This design was run with modified .lib files in place of the original ASAP7 PDK's. Gate delays, capacitances and power were changed (see the excerpt below), so these are not the results of the original ASAP7. The PDK's .lef, .gds and wire RC files are unchanged.

<file path="src/rtl/des_pkg.sv">
// Shared constants and types for the iterative DES Feistel controller.
// Contents: the round count, the IP and FP bit tables and the FSM state enum.
// A table entry at index j names the 1-based DES input bit that drives output
// bit j. Output bit j is bit (64 - j) in DES numbering, so the first entry
// written below is DES output bit 1.
package des_pkg;

  localparam int unsigned DES_ROUNDS = 16;

  typedef logic [63:0][6:0] perm_table_t;

  localparam perm_table_t IP_TABLE = {
    7'd58, 7'd50, 7'd42, 7'd34, 7'd26, 7'd18, 7'd10, 7'd2,
    7'd60, 7'd52, 7'd44, 7'd36, 7'd28, 7'd20, 7'd12, 7'd4,
    7'd62, 7'd54, 7'd46, 7'd38, 7'd30, 7'd22, 7'd14, 7'd6,
    7'd64, 7'd56, 7'd48, 7'd40, 7'd32, 7'd24, 7'd16, 7'd8,
    7'd57, 7'd49, 7'd41, 7'd33, 7'd25, 7'd17, 7'd9,  7'd1,
    7'd59, 7'd51, 7'd43, 7'd35, 7'd27, 7'd19, 7'd11, 7'd3,
    7'd61, 7'd53, 7'd45, 7'd37, 7'd29, 7'd21, 7'd13, 7'd5,
    7'd63, 7'd55, 7'd47, 7'd39, 7'd31, 7'd23, 7'd15, 7'd7
  };

  localparam perm_table_t FP_TABLE = {
    7'd40, 7'd8, 7'd48, 7'd16, 7'd56, 7'd24, 7'd64, 7'd32,
    7'd39, 7'd7, 7'd47, 7'd15, 7'd55, 7'd23, 7'd63, 7'd31,
    7'd38, 7'd6, 7'd46, 7'd14, 7'd54, 7'd22, 7'd62, 7'd30,
    7'd37, 7'd5, 7'd45, 7'd13, 7'd53, 7'd21, 7'd61, 7'd29,
    7'd36, 7'd4, 7'd44, 7'd12, 7'd52, 7'd20, 7'd60, 7'd28,
    7'd35, 7'd3, 7'd43, 7'd11, 7'd51, 7'd19, 7'd59, 7'd27,
    7'd34, 7'd2, 7'd42, 7'd10, 7'd50, 7'd18, 7'd58, 7'd26,
    7'd33, 7'd1, 7'd41, 7'd9,  7'd49, 7'd17, 7'd57, 7'd25
  };

  typedef enum logic [1:0] {
    ST_IDLE = 2'd0,
    ST_RUN  = 2'd1,
    ST_DONE = 2'd2
  } state_e;

endpackage

</file>
<file path="src/rtl/des_perm64.sv">
// Purely combinational 64-bit bit permutation driven by a DES-style table.
// Ports:
//   src   - 64-bit input word (DES bit 1 = src[63])
//   dst_c - permuted word, combinational
module des_perm64
  import des_pkg::*;
#(
  parameter perm_table_t TABLE = IP_TABLE
) (
  input  logic [63:0] src,
  output logic [63:0] dst_c
);

  // Each output bit is a constant wire from one input bit.
  for (genvar j = 0; j < 64; j++) begin : g_bit
    localparam logic [5:0] SRC_BIT = 6'(64 - int'(TABLE[j]));
    assign dst_c[j] = src[SRC_BIT];
  end

endmodule

</file>
<file path="src/rtl/des_round_ctrl.sv">
// Iterative DES Feistel controller placed after a registered round function.
// It accepts a block, applies IP, and runs 16 rounds. Each round waits
// F_LATENCY cycles for f_in, folds f_in into L and swaps the halves. At the
// end it applies FP and holds the result on a valid/ready output.
// Ports:
//   clk, rst                   - clock, async active-high reset
//   in_valid/in_ready/in_dat   - input block handshake
//   in_decrypt                 - direction flag, latched on accept
//   r_dat, key_round           - right half and round index to round function / key schedule
//   key_decrypt                - latched direction flag for the key schedule
//   f_in                       - f-value returned by the round function
//   out_valid/out_ready/out_dat- result handshake
//   busy                       - high whenever not idle
// F_LATENCY is legal in 1..3. The wait counter is 2 bits wide.
module des_round_ctrl
  import des_pkg::*;
#(
  parameter int unsigned F_LATENCY = 1
) (
  input  logic        clk,
  input  logic        rst,
  input  logic        in_valid,
  output logic        in_ready,
  input  logic [63:0] in_dat,
  input  logic        in_decrypt,
  output logic [31:0] r_dat,
  output logic [3:0]  key_round,
  output logic        key_decrypt,
  input  logic [31:0] f_in,
  output logic        out_valid,
  input  logic        out_ready,
  output logic [63:0] out_dat,
  output logic        busy
);

  localparam logic [1:0] WAIT_LAST  = 2'(F_LATENCY);
  localparam logic [3:0] ROUND_LAST = 4'(DES_ROUNDS - 1);

  state_e      state_q, state_d;
  logic [31:0] l_q, l_d, r_d;
  logic [3:0]  round_d;
  logic [1:0]  wait_q, wait_d;
  logic        dec_d;
  logic [63:0] out_dat_d;
  logic        out_valid_d;
  logic        in_ready_d;
  logic        busy_d;

  logic [63:0] ip_c;
  logic [63:0] fp_c;
  logic [31:0] r_new_c;

  // New right half for the round that completes this cycle.
  assign r_new_c = l_q ^ f_in;

  des_perm64 #(.TABLE(IP_TABLE)) u_ip (
    .src   (in_dat),
    .dst_c (ip_c)
  );

  // FP sees {R16, L16}. This undoes the swap of the last round.
  des_perm64 #(.TABLE(FP_TABLE)) u_fp (
    .src   ({r_new_c, r_dat}),
    .dst_c (fp_c)
  );

  // State and datapath registers. r_dat is the R half register itself.
  always_ff @(posedge clk or posedge rst) begin
    if (rst) begin
      state_q     <= ST_IDLE;
      l_q         <= '0;
      r_dat       <= '0;
      key_round   <= '0;
      wait_q      <= '0;
      key_decrypt <= 1'b0;
      out_dat     <= '0;
      out_valid   <= 1'b0;
      in_ready    <= 1'b1;
      busy        <= 1'b0;
    end else begin
      state_q     <= state_d;
      l_q         <= l_d;
      r_dat       <= r_d;
      key_round   <= round_d;
      wait_q      <= wait_d;
      key_decrypt <= dec_d;
      out_dat     <= out_dat_d;
      out_valid   <= out_valid_d;
      in_ready    <= in_ready_d;
      busy        <= busy_d;
    end
  end

  // Next-state and next-value logic.
  always_comb begin
    state_d     = state_q;
    l_d         = l_q;
    r_d         = r_dat;
    round_d     = key_round;
    wait_d      = wait_q;
    dec_d       = key_decrypt;
    out_dat_d   = out_dat;
    out_valid_d = out_valid;

    unique case (state_q)
      ST_IDLE: begin
        if (in_valid && in_ready) begin
          l_d     = ip_c[63:32];
          r_d     = ip_c[31:0];
          dec_d   = in_decrypt;
          round_d = '0;
          wait_d  = '0;
          state_d = ST_RUN;
        end
      end
      ST_RUN: begin
        if (wait_q == WAIT_LAST) begin
          l_d    = r_dat;
          r_d    = r_new_c;
          wait_d = '0;
          if (key_round == ROUND_LAST) begin
            out_dat_d   = fp_c;
            out_valid_d = 1'b1;
            state_d     = ST_DONE;
          end else begin
            round_d = key_round + 4'd1;
          end
        end else begin
          wait_d = wait_q + 2'd1;
        end
      end
      ST_DONE: begin
        if (out_ready) begin
          out_valid_d = 1'b0;
          state_d     = ST_IDLE;
        end
      end
      default: state_d = ST_IDLE;
    endcase

    in_ready_d = (state_d == ST_IDLE);
    busy_d     = (state_d != ST_IDLE);
  end

endmodule

</file>
<file path="config.mk">
export PLATFORM = asap7
export DESIGN_NAME = des_round_ctrl
export DESIGN_NICKNAME = d
export VERILOG_FILES = /design/src/rtl/des_pkg.sv /design/src/rtl/des_perm64.sv /design/src/rtl/des_round_ctrl.sv
export SDC_FILE = /design/constraint.sdc
export NUM_CORES = 1
export LEC_CHECK = 0
export CAP_MARGIN = 20
export CORE_ASPECT_RATIO = 1.2
export CORE_MARGIN = 3
export CORE_UTILIZATION = 50
export CORNER = TC
export CTS_BUF_LIST = BUFx8_ASAP7_75t_R
export DETAILED_ROUTE_END_ITERATION = 7
export DONT_BUFFER_PORTS = 1
export GPL_TIMING_DRIVEN = 0
export PLACE_DENSITY = 0.77
export SLEW_MARGIN = 40
export SYNTH_ARGS = -nofsm -noshare
export SYNTH_HDL_FRONTEND = slang
export SYNTH_HIERARCHICAL = 1
export SYNTH_MINIMUM_KEEP_SIZE = 0
export SYNTH_SLANG_ARGS = --single-unit
export TC_NLDM_LIB_FILES = /design/modified/asap7sc7p5t_AO_RVT_TT_nldm_211120.lib /design/modified/asap7sc7p5t_INVBUF_RVT_TT_nldm_220122.lib /design/modified/asap7sc7p5t_OA_RVT_TT_nldm_211120.lib /design/modified/asap7sc7p5t_SIMPLE_RVT_TT_nldm_211120.lib /design/modified/asap7sc7p5t_SEQ_RVT_TT_nldm_220123.lib
export TNS_END_PERCENT = 20
</file>
<file path="constraint.sdc">
# times in ps, capacitances in fF
create_clock -name clk -period 1980 [get_ports clk]
set_clock_uncertainty 5 [all_clocks]
set_input_delay 198 -clock clk [delete_from_list [all_inputs] [get_ports clk]]
set_output_delay 198 -clock clk [all_outputs]
set_load 2 [all_outputs]
</file>
<file path="asap7_excerpts/config.mk">
# Excerpt of asap7/config.mk
# A value set with ?= is a default, which the design's own settings replace.
export DONT_USE_CELLS          = *x1p*_ASAP7* *xp*_ASAP7*
export DONT_USE_CELLS          += SDF* ICG*
export MIN_ROUTING_LAYER       ?= M2
export MIN_CLK_ROUTING_LAYER   ?= M4
export MAX_ROUTING_LAYER       ?= M7
</file>
<file path="asap7_excerpts/tech.lef">
# Excerpt of asap7/lef/asap7_tech_1x_201209.lef
LAYER M1
  TYPE ROUTING ;
  DIRECTION VERTICAL ;
  PITCH 0.036 ;
  WIDTH 0.018 ;
END M1
LAYER M2
  TYPE ROUTING ;
  DIRECTION HORIZONTAL ;
  WIDTH 0.018 ;
  PITCH 0.045 0.036 ;
END M2
LAYER M3
  TYPE ROUTING ;
  DIRECTION VERTICAL ;
  PITCH 0.036 ;
  WIDTH 0.018 ;
END M3
LAYER M4
  TYPE ROUTING ;
  DIRECTION HORIZONTAL ;
  PITCH 0.048 ;
  WIDTH 0.024 ;
END M4
LAYER M5
  TYPE ROUTING ;
  DIRECTION VERTICAL ;
  PITCH 0.048 ;
  WIDTH 0.024 ;
END M5
LAYER M6
  TYPE ROUTING ;
  DIRECTION HORIZONTAL ;
  PITCH 0.064 ;
  WIDTH 0.032 ;
END M6
LAYER M7
  TYPE ROUTING ;
  DIRECTION VERTICAL ;
  PITCH 0.064 ;
  WIDTH 0.032 ;
  TYPE ROUTING ;
  DIRECTION VERTICAL ;
END M7
# Excerpt of asap7/lef/asap7sc7p5t_28_R_1x_220121a.lef
SITE asap7sc7p5t
  CLASS CORE ;
  SIZE 0.054 BY 0.270 ;
END asap7sc7p5t
</file>
<file path="asap7_excerpts/setRC.tcl">
# Excerpt of asap7/setRC.tcl
# kohm/um and fF/um, for estimates until the routed wires are extracted.
set_layer_rc -layer M2 -resistance 4.62311E-02 -capacitance 1.84542E-01
set_layer_rc -layer M3 -resistance 3.63251E-02 -capacitance 1.53955E-01
set_layer_rc -layer M4 -resistance 2.03083E-02 -capacitance 1.89434E-01
set_layer_rc -layer M5 -resistance 1.93005E-02 -capacitance 1.71593E-01
set_layer_rc -layer M6 -resistance 1.18619E-02 -capacitance 1.76146E-01
set_layer_rc -layer M7 -resistance 1.25311E-02 -capacitance 1.47030E-01
set_wire_rc -signal -resistance 3.23151E-02 -capacitance 1.73323E-01
set_wire_rc -clock -resistance 5.13971E-02 -capacitance 1.44549E-01
</file>
<file path="asap7_excerpts/modified/cells.lib">
/* Modified .lib (not the original ASAP7 values) */
/* Excerpt of the modified library that the flow read. It holds, for a selection of cell families,
   the type with the most instances after synthesis of run 1. Some cells of the worst setup path
   after synthesis of run 1 are included. Delay tables are given for some arcs of that path, cut to
   the rows and columns near its slews and loads. Where several tables fit an arc's edges, the
   slowest sets its delay; tables that set no delay on this path are left out. The other tables are
   samples, cut to their first index points. Units and nominal conditions, the same in each file,
   are given once. Everything else is left out. */
/* /design/modified/asap7sc7p5t_AO_RVT_TT_nldm_211120.lib (modified) */
library (asap7sc7p5t_AO_RVT_TT_nldm_211120) {
  delay_model : table_lookup;
  capacitive_load_unit (1,ff);
  leakage_power_unit : "1pW";
  time_unit : "1ps";
  voltage_unit : "1V";
  nom_voltage : 0.7;
  lu_table_template (delay_template_7x7_x1) {
    variable_1 : input_net_transition;
    variable_2 : total_output_net_capacitance;
  }
  cell (AO21x1_ASAP7_75t_R) {
    area : 0.08748;
    leakage_power () {
      value : 66.7332;
    }
    pin (Y) {
      direction : output;
      function : "(A1 * A2) + (B)";
    }
    pin (A1) {
      direction : input;
      capacitance : 0.544905;
    }
    pin (A2) {
      direction : input;
      capacitance : 0.55862;
    }
    pin (B) {
      direction : input;
      capacitance : 0.559322;
    }
  }
  cell (AO32x1_ASAP7_75t_R) {
    area : 0.11664;
    pin (Y) {
      direction : output;
      function : "(A1 * A2 * A3) + (B1 * B2)";
      timing () {
        related_pin : "A3";
        timing_sense : positive_unate;
        timing_type : combinational;
        when : "(A1 * A2 * B1 * !B2)";
        cell_fall (delay_template_7x7_x1) {
          index_1 ("5, 10");
          index_2 ("0.72, 1.44, 2.88");
          values ( \
            "37.3095, 41.623, 48.7204", \
            "39.0678, 43.3657, 50.5311" \
          );
        }
      }
    }
    pin (A1) {
      direction : input;
      capacitance : 0.492351;
    }
    pin (A2) {
      direction : input;
      capacitance : 0.408535;
    }
    pin (A3) {
      direction : input;
      capacitance : 0.45602;
    }
    pin (B1) {
      direction : input;
      capacitance : 0.43419;
    }
    pin (B2) {
      direction : input;
      capacitance : 0.39311;
    }
  }
}
/* /design/modified/asap7sc7p5t_INVBUF_RVT_TT_nldm_220122.lib (modified) */
library (asap7sc7p5t_INVBUF_RVT_TT_nldm_211120) {
  lu_table_template (delay_template_7x7_x1) {
    variable_1 : input_net_transition;
    variable_2 : total_output_net_capacitance;
  }
  power_lut_template (power_template_7x7_x1) {
    variable_1 : input_transition_time;
    variable_2 : total_output_net_capacitance;
  }
  cell (BUFx2_ASAP7_75t_R) {
    area : 0.0729;
    leakage_power () {
      value : 141.883;
    }
    pin (Y) {
      direction : output;
      function : "A";
      internal_power () {
        related_pin : "A";
        rise_power (power_template_7x7_x1) {
          index_1 ("5, 10");
          index_2 ("1.44, 2.88");
          values ( \
            "0.133821, 0.14022", \
            "0.131014, 0.136882" \
          );
        }
      }
    }
    pin (A) {
      direction : input;
      capacitance : 0.710591;
    }
  }
  cell (BUFx3_ASAP7_75t_R) {
    area : 0.08748;
    pin (Y) {
      direction : output;
      function : "A";
      timing () {
        related_pin : "A";
        timing_sense : positive_unate;
        timing_type : combinational;
        cell_fall (delay_template_7x7_x1) {
          index_1 ("10, 20");
          index_2 ("1.44, 2.88, 5.76, 11.52");
          values ( \
            "16.8663, 18.9211, 22.3777, 28.5165", \
            "20.2607, 22.2975, 25.735, 31.718" \
          );
        }
      }
    }
    pin (A) {
      direction : input;
      capacitance : 0.837355;
    }
  }
  cell (BUFx4f_ASAP7_75t_R) {
    area : 0.11664;
    pin (Y) {
      direction : output;
      function : "A";
      timing () {
        related_pin : "A";
        timing_sense : positive_unate;
        timing_type : combinational;
        cell_fall (delay_template_7x7_x1) {
          index_1 ("10, 20, 40");
          index_2 ("2.88, 5.76, 11.52");
          values ( \
            "17.8187, 20.5152, 25.3181", \
            "21.1057, 23.8655, 28.6566", \
            "26.8163, 29.7005, 34.5822" \
          );
        }
      }
    }
    pin (A) {
      direction : input;
      capacitance : 1.33557;
    }
  }
  cell (INVx1_ASAP7_75t_R) {
    area : 0.04374;
    leakage_power () {
      value : 38.8807;
    }
    pin (Y) {
      direction : output;
      function : "!A";
      timing () {
        related_pin : "A";
        timing_sense : negative_unate;
        timing_type : combinational;
        cell_rise (delay_template_7x7_x1) {
          index_1 ("5, 10");
          index_2 ("0.72, 1.44");
          values ( \
            "6.83808, 9.74284", \
            "8.61237, 11.4997" \
          );
        }
      }
    }
    pin (A) {
      direction : input;
      capacitance : 0.595131;
    }
  }
}
/* /design/modified/asap7sc7p5t_OA_RVT_TT_nldm_211120.lib (modified) */
library (asap7sc7p5t_OA_RVT_TT_nldm_211120) {
  lu_table_template (delay_template_7x7_x1) {
    variable_1 : input_net_transition;
    variable_2 : total_output_net_capacitance;
  }
  power_lut_template (power_template_7x7_x1) {
    variable_1 : input_transition_time;
    variable_2 : total_output_net_capacitance;
  }
  cell (OA21x2_ASAP7_75t_R) {
    area : 0.10206;
    leakage_power () {
      value : 96.0239;
    }
    pin (Y) {
      direction : output;
      function : "(A1 * B) + (A2 * B)";
      internal_power () {
        related_pin : "B";
        when : "(!A1 * A2)";
        rise_power (power_template_7x7_x1) {
          index_1 ("5, 10, 20");
          index_2 ("1.44, 2.88");
          values ( \
            "0.193944, 0.203316", \
            "0.189809, 0.198899", \
            "0.185137, 0.189345" \
          );
        }
      }
    }
    pin (A1) {
      direction : input;
      capacitance : 0.576871;
    }
    pin (A2) {
      direction : input;
      capacitance : 0.608287;
    }
    pin (B) {
      direction : input;
      capacitance : 0.59556;
    }
  }
  cell (OAI21x1_ASAP7_75t_R) {
    area : 0.11664;
    pin (Y) {
      direction : output;
      function : "(!A1 * !A2) + (!B)";
      timing () {
        related_pin : "B";
        timing_sense : negative_unate;
        timing_type : combinational;
        when : "(!A1 * A2)";
        cell_rise (delay_template_7x7_x1) {
          index_1 ("10, 20");
          index_2 ("0.72, 1.44");
          values ( \
            "5.54985, 6.73452", \
            "7.34409, 8.96185" \
          );
        }
      }
    }
    pin (A1) {
      direction : input;
      capacitance : 1.1569;
    }
    pin (A2) {
      direction : input;
      capacitance : 0.990597;
    }
    pin (B) {
      direction : input;
      capacitance : 1.30072;
    }
  }
}
/* /design/modified/asap7sc7p5t_SIMPLE_RVT_TT_nldm_211120.lib (modified) */
library (asap7sc7p5t_SIMPLE_RVT_TT_nldm_211120) {
  lu_table_template (delay_template_7x7_x1) {
    variable_1 : input_net_transition;
    variable_2 : total_output_net_capacitance;
  }
  cell (AND3x1_ASAP7_75t_R) {
    area : 0.08748;
    leakage_power () {
      value : 83.6308;
    }
    pin (Y) {
      direction : output;
      function : "(A * B * C)";
      timing () {
        related_pin : "A";
        timing_sense : positive_unate;
        timing_type : combinational;
        cell_rise (delay_template_7x7_x1) {
          index_1 ("5, 10");
          index_2 ("0.72, 1.44");
          values ( \
            "24.0935, 28.2542", \
            "25.5189, 29.7316" \
          );
        }
      }
    }
    pin (A) {
      direction : input;
      capacitance : 0.807964;
    }
    pin (B) {
      direction : input;
      capacitance : 0.757631;
    }
    pin (C) {
      direction : input;
      capacitance : 0.756637;
    }
  }
  cell (NAND2x2_ASAP7_75t_R) {
    area : 0.1458;
    leakage_power () {
      value : 94.8849;
    }
    pin (Y) {
      direction : output;
      function : "(!A) + (!B)";
      timing () {
        related_pin : "A";
        timing_sense : negative_unate;
        timing_type : combinational;
        cell_rise (delay_template_7x7_x1) {
          index_1 ("5, 10");
          index_2 ("1.44, 2.88, 5.76");
          values ( \
            "12.885, 16.6801, 23.8244", \
            "15.0019, 18.7452, 26.1125" \
          );
        }
      }
    }
    pin (A) {
      direction : input;
      capacitance : 1.86439;
    }
    pin (B) {
      direction : input;
      capacitance : 1.97833;
    }
  }
  cell (NOR2x1_ASAP7_75t_R) {
    area : 0.08748;
    leakage_power () {
      value : 66.4709;
    }
    pin (Y) {
      direction : output;
      function : "(!A * !B)";
      timing () {
        related_pin : "A";
        timing_sense : negative_unate;
        timing_type : combinational;
        cell_rise (delay_template_7x7_x1) {
          index_1 ("5, 10");
          index_2 ("0.72, 1.44");
          values ( \
            "11.3953, 14.84", \
            "13.2414, 16.7134" \
          );
        }
      }
    }
    pin (A) {
      direction : input;
      capacitance : 1.35184;
    }
    pin (B) {
      direction : input;
      capacitance : 1.37319;
    }
  }
  cell (OR3x1_ASAP7_75t_R) {
    area : 0.08748;
    leakage_power () {
      value : 92.8593;
    }
    pin (Y) {
      direction : output;
      function : "(A) + (B) + (C)";
      timing () {
        related_pin : "A";
        timing_sense : positive_unate;
        timing_type : combinational;
        cell_rise (delay_template_7x7_x1) {
          index_1 ("5, 10");
          index_2 ("0.72, 1.44");
          values ( \
            "13.4377, 16.5286", \
            "15.1302, 18.2152" \
          );
        }
      }
    }
    pin (A) {
      direction : input;
      capacitance : 0.774877;
    }
    pin (B) {
      direction : input;
      capacitance : 0.724511;
    }
    pin (C) {
      direction : input;
      capacitance : 0.724886;
    }
  }
  cell (TIEHIx1_ASAP7_75t_R) {
    area : 0.04374;
    leakage_power () {
      value : 0.903138;
    }
    pin (H) {
      direction : output;
      function : "1";
    }
  }
  cell (XNOR2x2_ASAP7_75t_R) {
    area : 0.16038;
    leakage_power () {
      value : 198.691;
    }
    pin (Y) {
      direction : output;
      function : "(A * B) + (!A * !B)";
      timing () {
        related_pin : "A";
        timing_sense : positive_unate;
        timing_type : combinational;
        when : "B";
        cell_rise (delay_template_7x7_x1) {
          index_1 ("5, 10, 20");
          index_2 ("1.44, 2.88");
          values ( \
            "16.7581, 19.5862", \
            "17.6417, 20.4695", \
            "19.3621, 22.1805" \
          );
        }
      }
    }
    pin (A) {
      direction : input;
      capacitance : 1.22555;
    }
    pin (B) {
      direction : input;
      capacitance : 1.18484;
    }
  }
}
/* /design/modified/asap7sc7p5t_SEQ_RVT_TT_nldm_220123.lib (modified) */
library (asap7sc7p5t_SEQ_RVT_TT_nldm_220123) {
  lu_table_template (delay_template_7x7) {
    variable_1 : input_net_transition;
    variable_2 : total_output_net_capacitance;
  }
  power_lut_template (passive_power_template_7x1) {
    variable_1 : input_transition_time;
  }
  cell (DFFASRHQNx1_ASAP7_75t_R) {
    area : 0.37908;
    leakage_power () {
      value : 282.784;
    }
    pin (QN) {
      direction : output;
      function : "IQN";
      timing () {
        related_pin : "CLK";
        timing_sense : non_unate;
        timing_type : rising_edge;
        cell_rise (delay_template_7x7) {
          index_1 ("5, 10");
          index_2 ("0.72, 1.44, 2.88");
          values ( \
            "69.2361, 76.238, 87.7522", \
            "71.5644, 78.5641, 90.086" \
          );
        }
      }
    }
    pin (CLK) {
      direction : input;
      capacitance : 0.513818;
      internal_power () {
        when : "(!D * !RESETN * !SETN * !QN)";
        rise_power (passive_power_template_7x1) {
          index_1 ("5, 10");
          values ( \
            "0.210941, 0.208645" \
          );
        }
      }
    }
    pin (D) {
      direction : input;
      capacitance : 0.623464;
    }
    pin (RESETN) {
      direction : input;
      capacitance : 0.821167;
    }
    pin (SETN) {
      direction : input;
      capacitance : 1.19819;
    }
    ff (IQN,IQNN) {
      clear : "!SETN";
      clocked_on : "CLK";
      next_state : "!D";
      preset : "!RESETN";
    }
  }
}
</file>
# results with the modified .lib
* Word-level counts from Yosys, hierarchy flattened
Cells that the tools add are included.
Storage, ports and cells: RAM bits 0, output and inout bits 104, memories 0, input bits 101, bits in latches 0, logic and storage cells 56, flip-flop bits (word level) 140, bits in read-only memories 0
Operators by class: shift-type cells 0, bitwise operators 1, multiplexer cells 22, order comparisons 0, reduce and logical (&&, ||, !) cells 12, add/subtract/negate cells 2, multiply operators 0, divide/modulo/power cells 0, eq/ne operators 9
Operators with widths (number):
- $mux 32 | 4
- $pmux 32 s2 | 2
- $xor 32x32->32 | 1
- $mux 2 | 6
- $mux 4 | 3
- $ne 2x2->1 const B | 5
- $pmux 4 s2 | 1
- $reduce_and 4->1 | 2
- $pmux 2 s3 | 1
- $reduce_and 3->1 | 2
- $reduce_bool 2->1 | 3
- $add 4x1->4 const B | 1
- $eq 2x1->1 const B | 2
- $eq 4x4->1 const B | 1
- $logic_not 2->1 | 2
- $pmux 2 s2 | 1
- $reduce_and 2->1 | 2
- $mux 1 | 3
- $add 2x1->2 const B | 1
- $eq 2x2->1 const B | 1
- $pmux 1 s2 | 1
- $logic_and 1x1->1 | 1

* Depth between registers and ports, before layout
Gate-level depths: netlist of run 1.
word-level depth 5, mapped depth 7, depth with buffers taken out 4

* Hierarchy
The synthesis of run 1 kept the hierarchy.
Modules (own cells, without submodules):
- des_round_ctrl | seq. area each 53.071 um2, instances 1, area each 109.525 um2, cells an instance 803
- des_perm64 | seq. area each 0.000 um2, instances 2, area each 4.666 um2, cells an instance 64

* Worst setup path after synthesis of run 1
OpenSTA, ideal clock, no wires.
kind input port to flip-flop, start point in in_valid, end point reg key_round[0], library setup time 28.9 ps, cell stages on the path 6, arrival time 344.0 ps, required time 1946.1 ps, buffers on the path 3, path slack 1602.1 ps, cells stage by stage AO32x1 -> BUFx3 -> BUFx4f -> BUFx3 -> AO21x1 -> OAI21x1
Between the ends: cells in the longest elaborated chain, start to end 3
RTL lines:
- start: declaration | line des_round_ctrl.sv:22 | input logic in_valid,
- $logic_and 1x1->1 | line des_round_ctrl.sv:107 | if (in_valid && in_ready) begin
- $ne 2x2->1 (no line)
- $reduce_and 4->1 (no line)
- end signal: assignment | line des_round_ctrl.sv:84 | key_round <= round_d;
- end: declaration | line des_round_ctrl.sv:27 | output logic [3:0] key_round,
Every way passes these cells. A chain may end at the register's enable or synchronous reset.

* Worst setup path after layout of run 1
start point reg key_round[2], end point out key_round[2]
No word-level cell between the ends.

* The excerpt's cells in the synthesized netlist of run 1
Cells by type:
- BUFx2 | number 173, area of all instances 12.612 um2
- INVx1 | number 142, area of all instances 6.211 um2
- DFFASRHQNx1 | number 140, area of all instances 53.071 um2
- OA21x2 | number 133, area of all instances 13.574 um2
- AO21x1 | number 131, area of all instances 11.460 um2
- AND3x1 | number 70, area of all instances 6.124 um2
- OR3x1 | number 67, area of all instances 5.861 um2
- XNOR2x2 | number 32, area of all instances 5.132 um2
- BUFx3 | number 7, area of all instances 0.612 um2
- NOR2x1 | number 6, area of all instances 0.525 um2
- NAND2x2 | number 2, area of all instances 0.292 um2
- OAI21x1 | number 2, area of all instances 0.233 um2
- AO32x1 | number 1, area of all instances 0.117 um2
- BUFx4f | number 1, area of all instances 0.117 um2
- TIEHIx1 | number 1, area of all instances 0.044 um2
- other types (9) | number 23, area of all instances 2.872 um2
- all cells | number 931, area of all instances 118.856 um2

* Cell delays on the worst setup path before layout of run 1
OpenSTA, ideal clock, no wires.
Start of the path: kind input port to flip-flop, arrival at the input port 198.0 ps
Arc by arc:
- AO32x1 | arc A3 -> Y, edge in and out fall -> fall, input slew 0.0 ps, load capacitance 0.84 fF, arc delay 36.3 ps
- BUFx3 | arc A -> Y, edge in and out fall -> fall, input slew 16.5 ps, load capacitance 6.16 fF, arc delay 25.0 ps
- BUFx4f | arc A -> Y, edge in and out fall -> fall, input slew 16.9 ps, load capacitance 6.70 fF, arc delay 23.6 ps
- BUFx3 | arc A -> Y, edge in and out fall -> fall, input slew 14.6 ps, load capacitance 5.58 fF, arc delay 23.7 ps
- AO21x1 | arc A2 -> Y, edge in and out fall -> fall, input slew 15.8 ps, load capacitance 1.30 fF, arc delay 30.6 ps
- OAI21x1 | arc B -> Y, edge in and out fall -> rise, input slew 18.3 ps, load capacitance 0.62 fF, arc delay 6.8 ps
End of the path: arrival time 344.0 ps, required time 1946.1 ps, path slack 1602.1 ps

# results with the modified .lib
==> results of run 1 <==
-- tightest hold or removal path, delay by kind of cell (launching register included) --
family          cells  cell delay (ps)
flops               1               82
compound gates      1               13
simple gates        1               15
-- flip-flops by register name, indices dropped and copies added, names as in the netlist --
name         count
out_dat         64
l_q             32
r_dat           32
key_round        4
state_q          2
wait_q           2
busy             1
in_ready         1
key_decrypt      1
out_valid        1
-- kinds of logic (layout without fill, tap and decap cells) --
group           count (synthesis)  in the layout  share of synthesized area, %
compound gates                270            270                          21.7
xor+xnor                       32             32                          4.32
buf+inv                       337            373                          18.0
flops                         140            140                          44.7
other cells                     1            140                        0.0368
simple gates                  151            151                          11.3
-- layout by cell type (no fill, tap or decap), types with 6 or more instances in the layout --
cell and instances:
INVx1_ASAP7_75t_R 144, OR3x1_ASAP7_75t_R 67, BUFx3_ASAP7_75t_R 7, AND3x1_ASAP7_75t_R 70, AO21x1_ASAP7_75t_R 131, TIEHIx1_ASAP7_75t_R 140
DFFASRHQNx1_ASAP7_75t_R 140, NOR2x1_ASAP7_75t_R 6, BUFx8_ASAP7_75t_R 17, XNOR2x2_ASAP7_75t_R 32, OA21x2_ASAP7_75t_R 133, BUFx2_ASAP7_75t_R 173
BUFx6f_ASAP7_75t_R 12
-- layer usage --
layer / up-vias / part of all wire (%)
M1: 3070 / -
M2: 4645 / 29
M3: 801 / 44
M4: 181 / 17
M5: 16 / 9.8
M6: 8 / 0.056
M7: - / 0.31
-- layout make-up --
class | instances | area, um^2
Clock inverter | 14 | 1.36
Sequential cell | 140 | 53.1
Multi-Input combinational cell | 453 | 44.3
Timing Repair Buffer | 5 | 1.49
Inverter | 144 | 6.37
Buffer | 193 | 15.1
Tap cell | 122 | 3.56
Clock buffer | 17 | 2.97
Fill cell | 1278 | 96.9
Tie cell | 140 | 6.12
-- stage by stage --
stage	worst slack [ps]	instance area, um^2
finish	1571	134
global route	1562	134
CTS	1568	134
detailed placement	1584	130
global placement	985	128
floorplan	1145	125
-- report_power, final --
group          switching (mW)  internal, mW  total (mW)
sequential             0.0180         0.109       0.127
clock                  0.0376        0.0254      0.0630
combinational           0.155         0.145       0.300
total                   0.211         0.280       0.490
-- final timing paths --
path	from	to	slack, ps	cells past startpoint
max reg2reg	state_q[1]$_DFF_PP0_	out_dat[55]$_DFFE_PP0P_	1625	5
max in group asynchronous	rst	in_ready$_DFF_PP1_	1749	3
min reg2reg	key_decrypt$_DFFE_PP0P_	key_decrypt$_DFFE_PP0P_	84	2
min	key_decrypt$_DFFE_PP0P_	key_decrypt$_DFFE_PP0P_	84	2
min in group asynchronous	rst	out_dat[33]$_DFFE_PP0P_	100	1
max	key_round[2]$_DFFE_PP0P_	key_round[2]	1571	1
==> run summary, run 1 <==
In the routed design, unresolved DRC markers number 0. Hold is met by 83.5 ps. Number of clock sinks: 140.

TritonCTS created 17 clock buffers. Yosys printed 34 warnings. In this run the power density over the cells is 3650 nW/um^2. The area share of the largest cell type after synthesis came out at 44.7%. The final routed wire length divided by cell count is 2.93 um, and the global-route M2 utilization is 17.1%. Setup repair after global routing left no endpoint under its margin. STA puts the critical path data required time at 1777 ps.

The upper clock frequency limit is 2440 MHz, and the post-synthesis instance total is 931. Post-layout instance count excluding filler cells: 1,228. Hold repair after CTS inserted 0 buffers.

The element type at the critical path start is a register. The register area share after synthesis came out at 44.7%. The first detailed-routing pass ran for 4 iterations. Post-CTS repair changed the size of 0 cells.

After synthesis, the netlist uses 24 different library cells. The synthesized design contains 140 register bits. The number of placed instances, taps included, is 1,197. The critical-path cell with the highest stage delay is DFFASRHQNx1_ASAP7_75t_R. STA puts the critical path data arrival time at 206 ps. The die area was 459 um^2; the die span in x was 20.1 um.

The final wirelength came out at 3600 um. The initial utilization of the core area, before any placement, comes to 51.4%. The tools report the wire length of the first global-routing pass as 5020 um. Setup violations remaining at the end of the flow were counted as 0. The count of final hold-check violations is 0.

The pin slew with the least headroom to its limit is 92.9 ps. In the global route stage, M4 resource usage came out at 5.79%. The critical path is of the reg -> out type. The flow ran to the end, and the final reports show no timing, DRC or antenna violations. The total power of the final layout was 490 uW. Number of buffer and inverter instances along the worst setup path: 1. Total M4 wirelength after detailed routing: 615 um.

Maximum clock insertion buffer count: 2. Dominant cell by count in the synthesized netlist: BUFx2_ASAP7_75t_R. Fraction of the cycle the final worst path needs: 20.7%. The count of buffers added on input and output ports is 0. At the end of routability-driven placement, the weighted congestion stood at 0.584. The row count was 61. Peak per-stage delay on the critical path: 98 ps. Cell area after synthesis: 119 um^2.

TritonCTS built the clock tree. Yosys attributes the largest share of cell area to DFFASRHQNx1_ASAP7_75t_R (45%), OA21x2_ASAP7_75t_R (11%), BUFx2_ASAP7_75t_R (11%). Detailed placement ended at an HPWL of 2840 um. CTS built an H-tree with a depth of 4. 205 I/O pins were placed. Grouping stages by cell kind, the critical path spends the most delay in flip-flops. The tools report the number of global-route vias before repair as 7,719. Entering global routing, the biggest net connects 33 pins. The run gives 1,195 as the net count of the finished layout. The synthesis-to-layout area growth was 13.0%; the vertical die dimension was 22.9 um. Global routing consumed, over all layers together, 9.12% of the routing resources. After clock tree synthesis, the clock-pin slew on the worst setup and hold paths is 18 ps. The total length of routed M3 wires is 1570 um. For this block, wires on M2 add up to 1040 um. The tools report the total count of max-transition violations in the final report as 0.

Traced cell by cell, the critical path runs through INVx1. Once layout is complete, the utilization of the core stands at 58.1%. The worst setup path is captured at a primary output.

For the worst-skew pair, the clock arrives at the later sink with an insertion delay of 66 ps. The run gives 0 as the number of maximum-capacitance violations. In this run the worst path has a maximum fanout of 4. The count of nets left with antenna violations once routing finished came out at 0.

For this block, the via count after detailed routing is 8,721. For this run, the leading register cell type out of synthesis is DFFASRHQNx1_ASAP7_75t_R. For the global-route track usage on M3, the log shows 16.6%. The layout cell share with drive strength beyond 1 works out to 36.2%. Of all cell types, the one taking the most synthesized area is DFFASRHQNx1_ASAP7_75t_R.

The total congestion overflow after global routing is 0, and the mean post-synth cell area is 0.128 um^2. The tree is rooted in a BUFx8_ASAP7_75t_R. The post-synthesis async set-or-reset flop share works out to 100%. The leakage power summed over all cells was 81.9 nW; the number of vias per cell was 7.10. M2 is the most crowded layer.

The worst hold path belongs to the class reg -> reg. The number of antenna diodes in the final layout is 0. The logs give 71.0% for the tightest slew margin relative to the limit and 0 ps for the final setup TNS.

Counting instances in the post-synthesis netlist gives the leading cell types as BUFx2_ASAP7_75t_R (173), INVx1_ASAP7_75t_R (142), DFFASRHQNx1_ASAP7_75t_R (140). The worst-case IR drop observed on VDD is 0.969 mV. The final critical path time including I/O delays and setup is 409 ps, and the count of buffers added by post-CTS timing repair for setup is 0. For the total core area, the log shows 231 um^2.

The DRC marker count from the first detailed-route iteration is 191.
Note: power is estimated with default switching activity, not from simulation.
==> run 2: changes to the inputs <==
- PLACE_DENSITY: 0.77 -> 0.79
- clock period: 1980 -> 370 ps (I/O delays scaled with it)
# results with the modified .lib
==> run 2 against run 1 <==
Effect of this change: wire length is 0.92% lower; power grew to 5.4 times the previous value; hold slack got worse by 82 ps; worst setup slack got worse by 1600 ps; cell area up 2.7%; critical endpoint is now out_dat[54]$_DFFE_PP0P_; largest cell class unchanged.
==> run summary, run 2 (same netlist as run 1, synthesis figures left out) <==
The run finished with clean final reports. The run gives 7,849 (+1.7%) as the number of global-route vias before repair. The total count of max-transition violations in the final report came out at 0 (unchanged).

The maximum clock insertion buffer count was 2 (unchanged). The arrival time of data at the critical path endpoint is 389 ps (+183 ps), and the clock slew seen by the registers of the worst setup and hold paths is 18 ps (about the same). The run gives 61 (unchanged) as the row count.

For the number of buffers inserted during clock tree synthesis, the log shows 17 (unchanged). The final wirelength was 3560 um (-0.92%); the residual antenna-violating net count after detailed routing was 0 (unchanged). STA classifies the critical path startpoint as a register.

The startpoint identified for the worst hold timing path is in_dat[52]. The final weighted congestion of routability-driven global placement is 0.554 (-5.1%). The total via count in the routed design was 8,906 (+2.1%). The worst register-to-register path begins at state_q[1]$_DFF_PP0_. The run gives 405 ps (-1372 ps) as the worst path required time.

Post-route DRC violation count: 0 (unchanged). The register bank with the most flops is out_dat. The leakage power summed over all cells is 84.9 nW (+3.7%).

The latest clock arrival within the worst-skew pair was 64 ps (-2 ps); the peak per-stage delay on the critical path was 116 ps (+18 ps). The worst setup slack for register-to-register paths is 16 ps (-1609 ps). The count of TritonRoute iterations in the first routing pass is 4 (unchanged). The logs give 62.8% (-8.1 points) for the tightest slew margin relative to the limit and 1,272 (+3.6%) for the post-layout instance count excluding filler cells.

The initial standard-cell utilization of the core is 51.4% (unchanged), and the DRC marker count from the first detailed-route iteration is 173 (-9.4%). The number of maximum-capacitance violations is 0 (unchanged). The run gives 0 (unchanged) as the count of final hold-check violations. The vertical die dimension is 22.9 um (unchanged), and the antenna cell count is 0 (unchanged). The pin slew with the least headroom to its limit works out to 119 ps (+26.0 ps). The die area came out at 459 um^2 (unchanged).

The die span in x is 20.1 um (unchanged), and the largest vdd supply drop is 5.17 mV (+430%). Pin count of the biggest net entering global routing: 60 (+82%). The highest net fanout along the worst path was 10 (+6).

The hold slack was 1.92 ps (-81.6 ps). Critical path class: reg -> reg. The root buffer cell chosen for the clock tree is BUFx8_ASAP7_75t_R. The path depth of the worst reg2reg path is 5 (unchanged). The number of clock sinks was 140 (unchanged).

In the layout the commonest cells are BUFx2_ASAP7_75t_R (220), INVx1_ASAP7_75t_R (142), DFFASRHQNx1_ASAP7_75t_R (140), TIEHIx1_ASAP7_75t_R (140), OA21x2_ASAP7_75t_R (133). The number of flip-flops in the largest register is 64 (unchanged). The run gives 1,194 (-0.25%) as the cell count after placement. Setup repair after global routing left no endpoint under its margin.

The type of the most critical hold path is in -> reg. The cell area after placement was 129 um^2 (-0.43%); the boundary pin count was 205 (unchanged). The run gives 1580 um (+0.76%) as the total length of routed M3 wires.

Layout cell share with drive strength beyond 1: 38.8% (+2.6 points). The number of vias per cell is 7.00 (-1.4%). The final instance area came out at 138 um^2 (+2.7%). The routed design could run at a clock period as short as 354 ps. The hold path depth works out to 3 (+1). Among cell families on the critical path, the largest total delay comes from flip-flops. For the total core area, the log shows 231 um^2 (unchanged). The tools report the endpoint of the lowest-slack register-to-register path as out_dat[54]$_DFFE_PP0P_.

The post-cts gate resize count is 0 (unchanged), and the count of port buffers added during placement is 0 (unchanged). The largest registers in the layout are out_dat (64), l_q (32), r_dat (32). The worst setup path is captured at a register. The final routed wire length divided by cell count came out at 2.80 um (-4.3%). The number of buffer and inverter instances along the worst setup path is 2 (+1). The count of buffers added by post-CTS timing repair for setup is 0 (unchanged), and the worst-case setup slack after placement is 25.6 ps (-1558 ps). The critical path goes through NAND2x2 > BUFx2 > BUFx2 > OR3x1 > OA21x2. The tools report the M2 routed wirelength after detailed routing as 1050 um (+0.77%). The logs give 588 um (-4.4%) for the total M4 wirelength after detailed routing and 1,239 (+3.7%) for the net count of the finished layout. Synthesis-to-layout area growth: 16.1%. The slowest stage of the critical path is the DFFASRHQNx1_ASAP7_75t_R cell. The most common library cell in the layout ignoring fill and taps is BUFx2_ASAP7_75t_R.

For hold timing, the worst endpoint is l_q[17]$_DFFE_PP0P_. The most prevalent standard cell on the critical path was BUFx2_ASAP7_75t_R. TritonCTS built the clock tree. For the wire length of the first global-routing pass, the log shows 5000 um (-0.44%). The upper clock frequency limit came out at 2830 MHz. Overall global routing resource usage: 9.04% (-0.075 points). For the total congestion overflow after global routing, the log shows 0 (unchanged). The run gives 2800 um (-1.3%) as the final HPWL from detailed placement.

The setup violation total in the final timing report was 0 (unchanged); the fraction of the cycle the final worst path needs was 95.6%. Ratio of total power to cell area: 19,200 nW/um^2 (+430%). The H-tree depth came out at 4 (unchanged).

Worst setup slack after layout: 16.4 ps (-1555 ps).
-- run 2: changes by cell type in the layout (fill, tap and decap cells not counted), moves of 3 or more --
cell                 change
BUFx16f_ASAP7_75t_R      -3
INVx3_ASAP7_75t_R        -3
INVx5_ASAP7_75t_R        +3
BUFx2_ASAP7_75t_R       +47
-- run 2: final cells by class --
type,count,area (um^2)
Timing Repair Buffer,49,4.30
Fill cell,1287,93.3
Tap cell,122,3.56
Inverter,144,6.43
Tie cell,140,6.12
Clock buffer,18,3.15
Buffer,193,15.1
Sequential cell,140,53.1
Multi-Input combinational cell,453,44.3
Clock inverter,13,1.91
-- run 2: timing repair --
action / CTS / global route
endpoints found under the setup margin: 0 / 0
hold buffers: 20 / 27
hold endpoints to repair: 154 / 27
-- run 2: per-layer routing --
metal	vias up	GRT usage, %
M2	4769	17.2
M4	155	5.40
M5	8	5.96
M6	6	0
M3	810	16.4
M7	-	0
M1	3158	-
-- run 2: through the flow --
stage               setup TNS, ps  power [mW]  util (%)
finish                          0        2.65      59.7
global route                    0        2.75      59.7
CTS                             0        2.65      58.8
detailed placement              0        2.29      56.0
global placement            -78.1        2.27      55.6
floorplan                       0        2.08         -
-- run 2: worst max path at each step --
stage / from / endpoint / slack, ps / cells after the start
after floorplan: rst / in_ready$_DFF_PP1_ / 11 / 1
after global placement: rst / in_ready$_DFF_PP1_ / -78 / 1
after detailed placement: state_q[1]$_DFF_PP0_ / out_dat[54]$_DFFE_PP0P_ / 26 / 5
after CTS: state_q[1]$_DFF_PP0_ / out_dat[54]$_DFFE_PP0P_ / 20 / 5
after global routing: state_q[1]$_DFF_PP0_ / out_dat[54]$_DFFE_PP0P_ / 7 / 5
final: state_q[1]$_DFF_PP0_ / out_dat[54]$_DFFE_PP0P_ / 16 / 5
-- run 2: power breakdown --
part           switching [mW]  total [mW]  leakage [nW]  internal (mW)
clock                   0.209       0.355          5.67          0.146
combinational           0.829        1.61          56.1          0.780
sequential             0.0968       0.682          23.1          0.585
total                    1.14        2.65          84.9           1.51
-- run 2: tightest hold or removal path, stage by stage --
cell and delay [ps]:
BUFx2_ASAP7_75t_R 14, AO21x1_ASAP7_75t_R 24, OA21x2_ASAP7_75t_R 17
